### config.mk
export PLATFORM = ihp-sg13g2
export DESIGN_NAME = prio_arbiter_rr
export DESIGN_NICKNAME = d
export VERILOG_FILES = /design/src/rtl/prio_arbiter_rr_pkg.sv /design/src/rtl/prio_arbiter_rr_pick.sv /design/src/rtl/prio_arbiter_rr.sv
export SDC_FILE = /design/constraint.sdc
export NUM_CORES = 1
export LEC_CHECK = 0
export BUFFER_PORTS_ARGS = -buffer_cell sg13g2_buf_2
export CAP_MARGIN = 20
export CORE_ASPECT_RATIO = 0.75
export CORE_MARGIN = 20
export CORE_UTILIZATION = 52
export CTS_CLUSTER_SIZE = 5
export DETAILED_ROUTE_END_ITERATION = 12
export GPL_TIMING_DRIVEN = 1
export PLACE_DENSITY = 0.86
export SLEW_MARGIN = 15
export SYNTH_ARGS = -nofsm -noshare
export SYNTH_HDL_FRONTEND = slang
export SYNTH_SLANG_ARGS = --single-unit
### constraint.sdc
create_clock -name clk -period 1.7 [get_ports clk]
set_input_delay 0.085 -clock clk [delete_from_list [all_inputs] [get_ports clk]]
set_output_delay 0.085 -clock clk [all_outputs]
set_load 0.005 [all_outputs]
### src/rtl/prio_arbiter_rr_pkg.sv
// Shared constants and helpers for the priority / round-robin arbiter.
package prio_pkg;
  localparam logic MODE_FIXED = 1'b0;
  localparam logic MODE_RR    = 1'b1;

  function automatic int clog2(input int v);
    int r;
    r = 0;
    while ((1 << r) < v) r++;
    return r;
  endfunction

  // Vectors up to 64 bits; callers zero-extend.
  function automatic logic multi_hot(input logic [63:0] v);
    return (v & (v - 64'd1)) != 64'd0;
  endfunction
endpackage

### src/rtl/prio_arbiter_rr_pick.sv
// Highest-set-bit finder; a bit-reversed input turns it into a lowest-set-bit finder.
module prio_pick
  import prio_pkg::*;
#(
  parameter  int WIDTH = 8,
  localparam int IDX_W = clog2(WIDTH)
) (
  input  logic [WIDTH-1:0] vec,
  output logic [IDX_W-1:0] idx,
  output logic             found
);
  always_comb begin
    idx   = '0;
    found = 1'b0;
    for (int i = 0; i < WIDTH; i++) begin
      if (vec[i]) begin
        idx   = IDX_W'(i);
        found = 1'b1;
      end
    end
  end
endmodule

### src/rtl/prio_arbiter_rr.sv
// Sticky-pending request arbiter, fixed highest-index or round-robin, one grant per
// cycle on a valid/ready port, with a saturating collision counter.
module prio_arbiter_rr
  import prio_pkg::*;
#(
  parameter  int WIDTH = 8,
  parameter  int CNT_W = 8,
  localparam int IDX_W = clog2(WIDTH)
) (
  input  logic             clk,
  input  logic             rst,
  input  logic [WIDTH-1:0] req_in,
  input  logic             cap_en,
  input  logic             mode,
  output logic             out_valid,
  input  logic             out_ready,
  output logic [IDX_W-1:0] out_idx,
  output logic [WIDTH-1:0] out_onehot,
  output logic             out_multi,
  output logic [CNT_W-1:0] drop_cnt
);
  logic [WIDTH-1:0] pend;
  logic [IDX_W-1:0] rr_ptr;

  logic [WIDTH-1:0] hi_mask, pend_rev, msk_rev;
  logic [IDX_W-1:0] fix_idx, msk_ridx, wrap_ridx, rr_idx, sel_idx;
  logic             fix_found, msk_found, wrap_found;
  logic             free, sel;
  logic [WIDTH-1:0] gnt_mask, cap, collide;

  // Bits strictly above rr_ptr are searched first; reversal makes the pickers find the lowest.
  always_comb begin
    hi_mask  = '0;
    pend_rev = '0;
    msk_rev  = '0;
    for (int i = 0; i < WIDTH; i++) begin
      hi_mask[i]            = IDX_W'(i) > rr_ptr;
      pend_rev[WIDTH-1-i]   = pend[i];
      msk_rev[WIDTH-1-i]    = pend[i] & hi_mask[i];
    end
  end

  prio_pick #(.WIDTH(WIDTH)) u_fix  (.vec(pend),     .idx(fix_idx),   .found(fix_found));
  prio_pick #(.WIDTH(WIDTH)) u_msk  (.vec(msk_rev),  .idx(msk_ridx),  .found(msk_found));
  prio_pick #(.WIDTH(WIDTH)) u_wrap (.vec(pend_rev), .idx(wrap_ridx), .found(wrap_found));

  always_comb begin
    rr_idx   = msk_found ? IDX_W'(WIDTH-1) - msk_ridx : IDX_W'(WIDTH-1) - wrap_ridx;
    sel_idx  = (mode == MODE_RR) ? rr_idx : fix_idx;
    free     = !out_valid || out_ready;
    sel      = free && ((mode == MODE_RR) ? wrap_found : fix_found);
    gnt_mask = sel ? (WIDTH'(1) << sel_idx) : '0;
    cap      = cap_en ? req_in : '0;
    collide  = cap & pend & ~gnt_mask;
  end

  always_ff @(posedge clk) begin
    if (rst) begin
      pend       <= '0;
      out_valid  <= 1'b0;
      out_idx    <= '0;
      out_onehot <= '0;
      out_multi  <= 1'b0;
      drop_cnt   <= '0;
      rr_ptr     <= IDX_W'(WIDTH-1);
    end else begin
      // Capture is OR-ed after the clear so a re-request on the grant edge stays pending.
      pend <= (pend & ~gnt_mask) | cap;
      if (sel) begin
        out_valid  <= 1'b1;
        out_idx    <= sel_idx;
        out_onehot <= gnt_mask;
        out_multi  <= multi_hot(64'(pend));
        if (mode == MODE_RR) rr_ptr <= sel_idx;
      end else if (free) begin
        out_valid <= 1'b0;
      end
      if (|collide && drop_cnt != '1) drop_cnt <= drop_cnt + CNT_W'(1);
    end
  end
endmodule

==> results of run 1 <==
[routing by layer]
metal / up-vias / GRT usage [%]
Metal1: 1248 / -
Metal2: 1229 / 26.51
Metal3: 318 / 13.23
Metal4: 25 / 2.153
Metal5: - / 0
[power breakdown]
part	switching (mW)	internal [mW]	total, mW
combinational	0.303	0.243	0.546
clock	0.183	0.193	0.376
sequential	0.0358	1.09	1.13
total	0.521	1.53	2.05
[final cells by class]
| cell class | count | area [um^2] | area share, % |
|---|---|---|---|
| clock buffer | 9 | 130.6 | 2.483 |
| tie | 32 | 232.2 | 4.414 |
| sequential | 32 | 1584 | 30.10 |
| inverter | 13 | 70.76 | 1.345 |
| timing repair buffer | 148 | 1241 | 23.59 |
| multi-input combinational | 198 | 2003 | 38.07 |
[repair_timing]
action | in CTS | in global routing
setup buffers | 41 | 15
endpoints found under the setup margin | 8 | 21
resized for setup | 20 | 29
pin swaps | 24 | 23
[critical path: stages (launching register included)]
cell and delay (ps):
sg13g2_dfrbpq_2 230, sg13g2_or2_1 170, sg13g2_buf_1 100, sg13g2_a22oi_1 140, sg13g2_nor2b_2 190, sg13g2_a21o_2 160, sg13g2_buf_1 80, sg13g2_nand4_1 150
sg13g2_and3_1 140, sg13g2_nor4_2 150, sg13g2_buf_4 170, sg13g2_nand2_2 60, sg13g2_a221oi_1 150
[synth_stat cells (2+ instances only)]
cell type / instances / area [um^2]
sg13g2_a21oi_1: 35 / 317.5
sg13g2_and4_1: 3 / 43.55
sg13g2_buf_4: 4 / 58.06
sg13g2_nor2_1: 26 / 188.7
sg13g2_nand3_1: 12 / 108.9
sg13g2_nor3_1: 2 / 18.14
sg13g2_inv_1: 13 / 70.76
sg13g2_buf_1: 5 / 36.29
sg13g2_o21ai_1: 13 / 117.9
sg13g2_dfrbpq_1: 32 / 1568
sg13g2_nand2b_1: 10 / 90.72
sg13g2_nor4_2: 2 / 43.55
sg13g2_nand2_1: 32 / 232.2
sg13g2_a21o_1: 8 / 101.6
sg13g2_mux2_1: 4 / 72.58
sg13g2_a22oi_1: 11 / 119.3
sg13g2_and2_1: 5 / 45.36
sg13g2_nand4_1: 5 / 54.43
sg13g2_nor4_1: 2 / 21.77
sg13g2_buf_8: 6 / 141.5
sg13g2_nor2b_1: 10 / 90.72
sg13g2_a221oi_1: 7 / 101.6
sg13g2_or2_1: 4 / 36.29
sg13g2_and3_1: 2 / 25.40
sg13g2_nor2_2: 2 / 21.77
[worst paths after layout]
path                                     from       endpoint  slack [ps]  cells past startpoint
worst min-delay path                req_in[0]        pend[0]          70                      3
worst min register to register  out_onehot[1]  out_onehot[1]         300                      2
worst max register to register        pend[3]    drop_cnt[6]        -350                     12
worst max-delay path                  pend[3]    drop_cnt[6]        -350                     12
[per-stage QoR]
stage / std cells / hold slack (ps) / setup slack, ps / setup TNS (ps)
6_report: 432 / 74.76 / -345.3 / -2534
4_1_cts: 440 / 64.53 / -115.9 / -1098
3_3_place_gp: 390 / 287.7 / -124.1 / -736.4
3_5_place_dp: 390 / 287.9 / -194.1 / -1258
5_1_grt: 432 / 57.54 / -422.2 / -3546
2_1_floorplan: 290 / 213.4 / 6.775 / 0
[cells in the final DEF, fill, tap and decap left out, drive strengths merged]
cell type,instances
inv,13
nor3,2
or3,1
and3,2
a21o,8
a22oi,11
nand2b,10
o21ai,13
or4,1
and2,5
buf,157
mux2,4
tiehi,32
nand2,32
nor2b,10
a221oi,7
nand4,5
nand3,12
dfrbpq,32
or2,5
and4,3
nor2,28
a21oi,35
nor4,4
[cells by family (layout without fill, tap and decap cells)]
group,count (synthesis),after routing,share of synthesized area (%)
other cells,1,32,0.1923
compound gates,74,74,20.09
flops,32,32,41.54
simple gates,120,120,28.13
mux,4,4,1.923
buf+inv,28,170,8.126
[registers in the layout, indices dropped and copies added, names as in the netlist]
signal	count
out_onehot	8
rr_ptr	3
out_idx	3
out_multi	1
drop_cnt	8
out_valid	1
pend	8
==> results.md, run 1 <==
- Avg WL per Cell: 27.00 um
- Distinct cell type count of the synthesized netlist: 29
- Post-route cell area: 5262 um^2
- Path category of the worst min-delay check: in2reg
- Worst path setup slack after routing: -345.3 ps
- Total Die Area: 15740 um^2
- Power density over cell area: 389.5 nW/um^2
- Placement-stage cell area: 4681 um^2
- Die extent in x: 138.4 um
- Setup-failing EPs final: 11
- Total clock buffers created by CTS: 9
- Layout area overhead: 39.42%
- Longest Clk Path Bufs: 2
- Routed wire length: 11660 um
- Clock sink total: 32
- Final Skew: 7.960 ps
- Yosys warns: 1
- Reg clk slew, reported paths: 40 ps
- Sort of element at the end of the critical path: register
- Crit path arrival time: 2120 ps
- CP startpoint kind: register
- Sequential share of the synthesized area: 41.54%
- Final Hold Fails: 0
- F_max: 488.9 MHz
- Utilization of the core after routing: 78.98%
- GRT Overall Usage: 9.884%
- I/O Buffers: 33
- Average footprint of a synthesized cell: 14.57 um^2
- Vias per std cell: 6.528
- Cell area after technology mapping: 3774 um^2
- Detail Placement HPWL: 7451 um
- Critical Setup Path Class: reg2reg
- Detailed-routing wirelength on Metal2: 5159 um
- Largest driver fanout on the critical path: 8
- Worst max-slew margin expressed relative to the limit: 90.76%
- Fillers: 248
- Wire length of the first global-routing pass: 17160 um
- Root Driver: sg13g2_buf_4
- Result of the run: finished with violations
- Via count of the first global-routing pass: 2568
- Final net count: 447
- Total Metal4 wirelength after detailed routing: 1906 um
- Peak ir drop on the vdd network: 6.783 mV
- Min cycle time layout: 2045 ps
- DRT antenna net count: 0
- Area of the core region: 6662 um^2
- Clock tree from TritonCTS: done
- Pins over their fanout limit: 0
- Tap cells: 0
- Number of levels in the clock H-tree: 3
- Overall power after layout: 2.050 mW
- Maximum number of pins on one net before global-route repair: 9
- Max-Cap Viols: 0
- Remaining global-route overflow: 0
- Final cycle utilization of the critical path: 120.3%
- Max Used Layer: Metal5
- Fraction of layout cells with a size suffix above 1: 23.38%
- Slew at the pin closest to its max-slew limit: 231.8 ps
- Most frequently used flop master after synthesis: sg13g2_dfrbpq_1
- Setup repair after global routing missed its margin: yes
- Initial detailed-routing violation count: 258
- Yosys reg bits: 32
- Clock insertion delay at the later pin of the skew report: 220 ps
- Count of standard-cell rows: 18
- GP Congestion: 0.5061
- Initial antenna violation count: 0
- Die height: 113.8 um
- Synthesized netlist cell count: 259
- Count of pins on the block boundary: 34
- Antenna cell count: 0
- Routed length on Metal3: 4411 um
- Required time worst endpoint: 1770 ps
- Number of buffers inserted by hold repair at cts: 0
- Initial cell density of the core: 56.64%
- Vias post-DR: 2820
- Drt pass-1 iters: 5
- Reported leakage power: 128.7 nW
- Final Slew Violations: 0
- Number of remaining DRC errors: 0
- Violated checks: negative setup slack
(Power assumes the default switching activity.)
==> run 2, diff against run 1 <==
Settings changed: CORE_UTILIZATION 52 to 54, PLACE_DENSITY 0.86 to 0.85.
Clock period 1.7 ns to 1.9 ns, I/O delays scaled along.
==> results.md, run 2 (same netlist as run 1, synthesis figures left out) <==
- Clock insertion delay at the later pin of the skew report: 220 ps (about the same)
- Initial cell density of the core: 57.78% (+1.1 points)
- Final net count: 398 (-11%)
- Sort of element at the end of the critical path: register
- Critical Setup Path Class: reg2reg
- Crit Reg-Reg Startpoint: pend[5]
- Routed wire length: 8794 um (-25%)
- Layout area overhead: 28.08%
- Die extent in x: 136.5 um (-1.3%)
- GP Congestion: 0.5071 (+0.20%)
- Detail Placement HPWL: 6593 um (-12%)
- Clock tree from TritonCTS: done
- Antenna cell count: 0 (unchanged)
- Maximum number of pins on one net before global-route repair: 9 (unchanged)
- DRT antenna net count: 0 (unchanged)
- Number of remaining DRC errors: 0 (unchanged)
- Placement-stage worst setup slack: -59.29 ps (+134.8 ps)
- Utilization of the core after routing: 74.00% (-5.0 points)
- Placement-stage cell area: 4375 um^2 (-6.6%)
- Area of the core region: 6532 um^2 (-2.0%)
- Vias post-DR: 2307 (-18%)
- Reported leakage power: 137.0 nW (+6.4%)
- Via count of the first global-routing pass: 2136 (-17%)
- Die height: 112.4 um (-1.2%)
- Final Hold Fails: 0 (unchanged)
- Total Die Area: 15350 um^2 (-2.5%)
- Setup-failing EPs final: 0 (-11)
- Combinational power share: 22.1% (-4.5 points)
- Largest driver fanout on the critical path: 8 (unchanged)
- Clock network fraction of total power: 19.4% (+1.0 points)
- Reg clk slew, reported paths: 40 ps (about the same)
- Final Slew Violations: 0 (unchanged)
- Leading cell type in the layout, fill and taps excluded: sg13g2_buf_1
- Drt pass-1 iters: 4 (-1)
- F_max: 532.5 MHz (+8.9%)
- Max-Cap Viols: 0 (unchanged)
- Number of buffers inserted by hold repair at cts: 0 (unchanged)
- Count of pins on the block boundary: 34 (unchanged)
- Slew at the pin closest to its max-slew limit: 391.0 ps (+159.2 ps)
- Biggest registers after layout: drop_cnt (8), out_onehot (8), pend (8)
- I/O Buffers: 33 (unchanged)
- Final cycle utilization of the critical path: 98.84% (-21 points)
- Root Driver: sg13g2_buf_4
- Relative contribution of sequential cells to total power: 58.6% (+3.6 points)
- Start point of the worst min-delay path: req_in[0]
- Count of standard-cell rows: 18 (unchanged)
- Result of the run: finished, final reports clean
- Post-route cell area: 4834 um^2 (-8.1%)
- Clock sink total: 32 (unchanged)
- Commonest cells after routing, fill and taps aside: sg13g2_buf_1, sg13g2_buf_2, sg13g2_tiehi
- Pins over their fanout limit: 0 (unchanged)
- Worst path setup slack after routing: 22.01 ps (+367.3 ps)
- Total clock buffers created by CTS: 9 (unchanged)
- Remaining global-route overflow: 0 (unchanged)
- Final Skew: 7.760 ps (-0.2002 ps)
- Number of levels in the clock H-tree: 3 (unchanged)
- Crit path arrival time: 1950 ps (-170 ps)
- Setup repair after global routing missed its margin: yes
- Initial antenna violation count: 0 (unchanged)
- Tap cells: 0 (unchanged)
- Peak ir drop on the vdd network: 5.620 mV (-17%)
- Longest Clk Path Bufs: 2 (unchanged)
- GRT Overall Usage: 7.742% (-2.1 points)
- Avg WL per Cell: 22.96 um (-15%)
- Critical path startpoint: pend[5]
- Wire length of the first global-routing pass: 13200 um (-23%)
- CP startpoint kind: register
- Switching power summed over all nets: 406.7 uW (-22%)
- Vias per std cell: 6.023 (-7.7%)
- Power density over cell area: 357.5 nW/um^2 (-8.2%)
- Fraction of layout cells with a size suffix above 1: 21.93% (-1.4 points)
- Min cycle time layout: 1878 ps (-167.3 ps)
- Worst max-slew margin expressed relative to the limit: 84.41% (-6.3 points)
- Path category of the worst min-delay check: in2reg
- Internal power: 1.321 mW (-14%)
- Switching Fraction: 23.53% (-1.9 points)
- Initial detailed-routing violation count: 216 (-16%)
- Required time worst endpoint: 1970 ps (+200 ps)
run 2: final timing paths:
kind	endpoint	slack, ps	cells after the start
setup / recovery	drop_cnt[6]	20	13
hold reg to reg	out_multi	300	2
hold / removal	pend[0]	90	3
setup reg to reg	drop_cnt[6]	20	13
run 2: worst max-delay path, stage by stage, from the launching register on:
cell and delay [ps]:
sg13g2_dfrbpq_2 210, sg13g2_buf_8 90, sg13g2_nor2b_1 30, sg13g2_o21ai_1 100, sg13g2_a22oi_1 110, sg13g2_a221oi_1 180, sg13g2_buf_2 140, sg13g2_buf_2 80
sg13g2_nand4_1 170, sg13g2_nand3_1 100, sg13g2_and4_2 230, sg13g2_buf_8 100, sg13g2_nand2_2 60, sg13g2_a221oi_1 140
run 2: metal layers:
metal / vias to the layer above / GRT usage, % / routed length [um]
Metal5: - / 0 / 47
Metal2: 1041 / 19.70 / 4362
Metal1: 1151 / - / -
Metal4: 3 / 0 / 774
Metal3: 112 / 12.12 / 3610
run 2: per-stage QoR:
step           hold WS, ps  instances  setup TNS [ps]  total power [mW]
5_1_grt              70.00        383          -469.8             1.804
2_1_floorplan        223.4        290               0             1.222
6_report             85.55        383               0             1.728
3_5_place_dp         294.6        348          -208.0             1.327
4_1_cts              72.79        362               0             1.667
3_3_place_gp         286.7        348               0             1.313
run 2: final cells by class:
class / instances / area [um^2]
sequential: 32 / 1584
inverter: 13 / 72.58
multi-input combinational: 198 / 1967
fill: 299 / 1698
clock buffer: 9 / 130.6
tie: 32 / 232.2
timing repair buffer: 99 / 847.3
run 2: power groups by stage:
| stage | sequential (mW) | clock, mW | combinational [mW] |
|---|---|---|---|
| 5_1_grt | 1.02 | 0.369 | 0.419 |
| 4_1_cts | 1.01 | 0.338 | 0.323 |
| 6_report | 1.01 | 0.335 | 0.381 |
| 2_1_floorplan | 1.00 | 0 | 0.217 |
| 3_5_place_dp | 1.02 | 0 | 0.311 |
| 3_3_place_gp | 1.01 | 0 | 0.300 |
run 2: timing repair:
action | in CTS | in global routing
pin swaps | 7 | 26
endpoints found under the setup margin | 7 | 8
gates resized for setup | 3 | 30
setup buffers | 5 | 21
gates cloned | 0 | 0
==> run 3, diff against run 2 <==
Settings changed: CORE_UTILIZATION 54 to 50, PLACE_DENSITY 0.85 to 0.8.
==> results.md, run 3 (same netlist as run 1, synthesis figures left out) <==
- Commonest cells after routing, fill and taps aside: sg13g2_buf_1, sg13g2_buf_2, sg13g2_tiehi
- CP startpoint kind: register
- Peak ir drop on the vdd network: 2.662 mV (-53%)
- Minimum setup slack among reg-to-reg paths: 20 ps (about the same)
- CP max stage cell: sg13g2_dfrbpq_2
- Clock insertion delay at the later pin of the skew report: 220 ps (about the same)
- Initial detailed-routing violation count: 167 (-23%)
- Max-Cap Viols: 0 (unchanged)
- GRT Overall Usage: 6.874% (-0.87 points)
- FF/Latch Area: 1580 um^2 (-0.23%)
- Path category of the worst min-delay check: in2reg
- Internal power: 1.307 mW (-1.1%)
- Switching Fraction: 22.83% (-0.70 points)
- Hold slack: 84.21 ps (-1.341 ps)
- Final cycle utilization of the critical path: 98.82% (about the same)
- Reg-to-reg critical path endpoint: drop_cnt[3]
- Required time worst endpoint: 2000 ps (+30 ps)
- DRT antenna net count: 0 (unchanged)
- I/O Buffers: 33 (unchanged)
- Total negative setup slack: 0 ps (unchanged)
- Clock network fraction of total power: 19.2% (-0.2 points)
- Fraction of layout cells with a size suffix above 1: 21.62% (-0.31 points)
- Layout area overhead: 25.29%
- F_max: 532.6 MHz (about the same)
- Root Driver: sg13g2_buf_4
- Pins over their fanout limit: 0 (unchanged)
- GP Congestion: 0.5012 (-1.2%)
- Drt pass-1 iters: 4 (unchanged)
- Crit Reg-Reg Startpoint: rr_ptr[2]
- Count of standard-cell rows: 19 (+1)
- Combinational power share: 21.1% (-1.0 points)
- Area of the core region: 7171 um^2 (+9.8%)
- Clock tree from TritonCTS: done
- Leading cell type in the layout, fill and taps excluded: sg13g2_buf_1
- Largest driver fanout on the critical path: 8 (unchanged)
- Fillers: 382 (+28%)
- Maximum number of pins on one net before global-route repair: 9 (unchanged)
- Biggest registers after layout: drop_cnt (8), out_onehot (8), pend (8)
- Number of remaining DRC errors: 0 (unchanged)
- Number of buffers inserted by hold repair at cts: 0 (unchanged)
- Gate family responsible for the most delay along the worst path: simple AND/OR/NAND/NOR gates
- Remaining global-route overflow: 0 (unchanged)
- Relative contribution of sequential cells to total power: 59.7% (+1.1 points)
- Instance count along the most critical hold path: 3 (unchanged)
- Final net count: 385 (-3.3%)
- Final Slew Violations: 0 (unchanged)
- Die extent in x: 140.3 um (+2.8%)
- Setup repair after global routing missed its margin: yes
- Crit path arrival time: 1980 ps (+30 ps)
- Detail Placement HPWL: 6336 um (-3.9%)
- Power density over cell area: 358.3 nW/um^2 (+0.22%)
- Wire length of the first global-routing pass: 12870 um (-2.5%)
- Setup-failing EPs final: 0 (unchanged)
- Start point of the worst min-delay path: out_ready
- Clock sink total: 32 (unchanged)
- Final Skew: 5.487 ps (-2.273 ps)
- Reg2Reg Depth: 12 (-1)
- Routed wire length: 8357 um (-5.0%)
- Reported leakage power: 174.9 nW (+28%)
- Reg clk slew, reported paths: 40 ps (about the same)
- Sort of element at the end of the critical path: register
- Longest Clk Path Bufs: 2 (unchanged)
- Buffering stage count on the worst path with inverters included: 3 (-1)
- Cell occurring most often along the worst timing path: sg13g2_a21oi_1
- Total Die Area: 16170 um^2 (+5.4%)
- Initial cell density of the core: 52.63% (-5.1 points)
- Result of the run: finished, final reports clean
- Min cycle time layout: 1878 ps (-0.3313 ps)
- Via count of the first global-routing pass: 2070 (-3.1%)
- Placement-stage worst setup slack: -11.73 ps (+47.56 ps)
- Overall power after layout: 1.694 mW (-2.0%)
- Switching power summed over all nets: 386.8 uW (-4.9%)
- Vias per std cell: 5.943 (-1.3%)
- Critical Setup Path Class: reg2reg
- Count of pins on the block boundary: 34 (unchanged)
- Final Hold Fails: 0 (unchanged)
- Sequence of cells on the critical path: buf_1, nor2_2, a21o_1, a21oi_1, a221oi_1, buf_2, nand4_1, nand3_1, and4_1, buf_8, a21oi_1, mux2_1
- Number of levels in the clock H-tree: 3 (unchanged)
- Largest stage delay on the critical path: 230 ps (about the same)
- Worst hold endpoint: out_valid
- Worst path setup slack after routing: 22.34 ps (+0.3313 ps)
- Vias post-DR: 2199 (-4.7%)
- Multi-input gate area in the final layout: 1961 um^2 (-0.28%)
- Initial antenna violation count: 0 (unchanged)
- Worst max-slew margin expressed relative to the limit: 86.86% (+2.5 points)
- Avg WL per Cell: 22.59 um (-1.6%)
- Tap cells: 0 (unchanged)
- Total clock buffers created by CTS: 9 (unchanged)
- Antenna cell count: 0 (unchanged)
- Slew at the pin closest to its max-slew limit: 329.5 ps (-61.44 ps)
- Die height: 115.2 um (+2.5%)
## run 3: worst min-delay path: cells and delay by family
family / cells / cell delay (ps)
AO/OA/AOI/OAI: 1 / 50
buffers and inverters: 1 / 60
AND/OR/NAND/NOR: 1 / 60
## run 3: cell type report
cell class	count	share of cell area, %
sequential	32	33.42
multi-input combinational	198	41.48
clock buffer	9	2.763
inverter	13	1.497
timing repair buffer	86	15.92
tie	32	4.912
## run 3: what timing repair did
| item | CTS | global route |
|---|---|---|
| pin swaps | 3 | 22 |
| resized for setup | 2 | 31 |
| setup buffers | 0 | 14 |
| setup endpoints to repair | 6 | 8 |
## run 3: stage by stage
step	cells	instance area, um^2	util [%]
floorplan	290	3999	-
global placement	347	4351	60.68
detailed placement	347	4351	60.68
CTS	356	4485	62.55
global route	370	4728	65.94
finish	370	4728	65.94
## run 3: per-layer routing
metal	vias to the layer above	track usage, %	routed length (um)
Metal5	-	0	14
Metal4	2	0	514
Metal3	96	10.73	3470
Metal2	973	17.52	4358
Metal1	1128	-	-
## run 3: worst max path at each step
stage	start	end	slack, ps	cells past startpoint
2_1_floorplan	pend[7]	drop_cnt[5]	180	10
3_3_place_gp	rr_ptr[2]	drop_cnt[4]	10	11
3_5_place_dp	rr_ptr[2]	drop_cnt[4]	-10	11
4_1_cts	rr_ptr[2]	drop_cnt[5]	7	11
5_1_grt	rr_ptr[2]	drop_cnt[5]	-90	12
6_report	rr_ptr[2]	drop_cnt[3]	20	12
## run 3: power by group through the flow
stage | clock network (mW) | registers (mW) | logic [mW]
2_1_floorplan | 0 | 1.00 | 0.217
3_3_place_gp | 0 | 1.01 | 0.294
3_5_place_dp | 0 | 1.01 | 0.303
4_1_cts | 0.332 | 1.01 | 0.305
5_1_grt | 0.364 | 1.02 | 0.392
6_report | 0.324 | 1.01 | 0.358
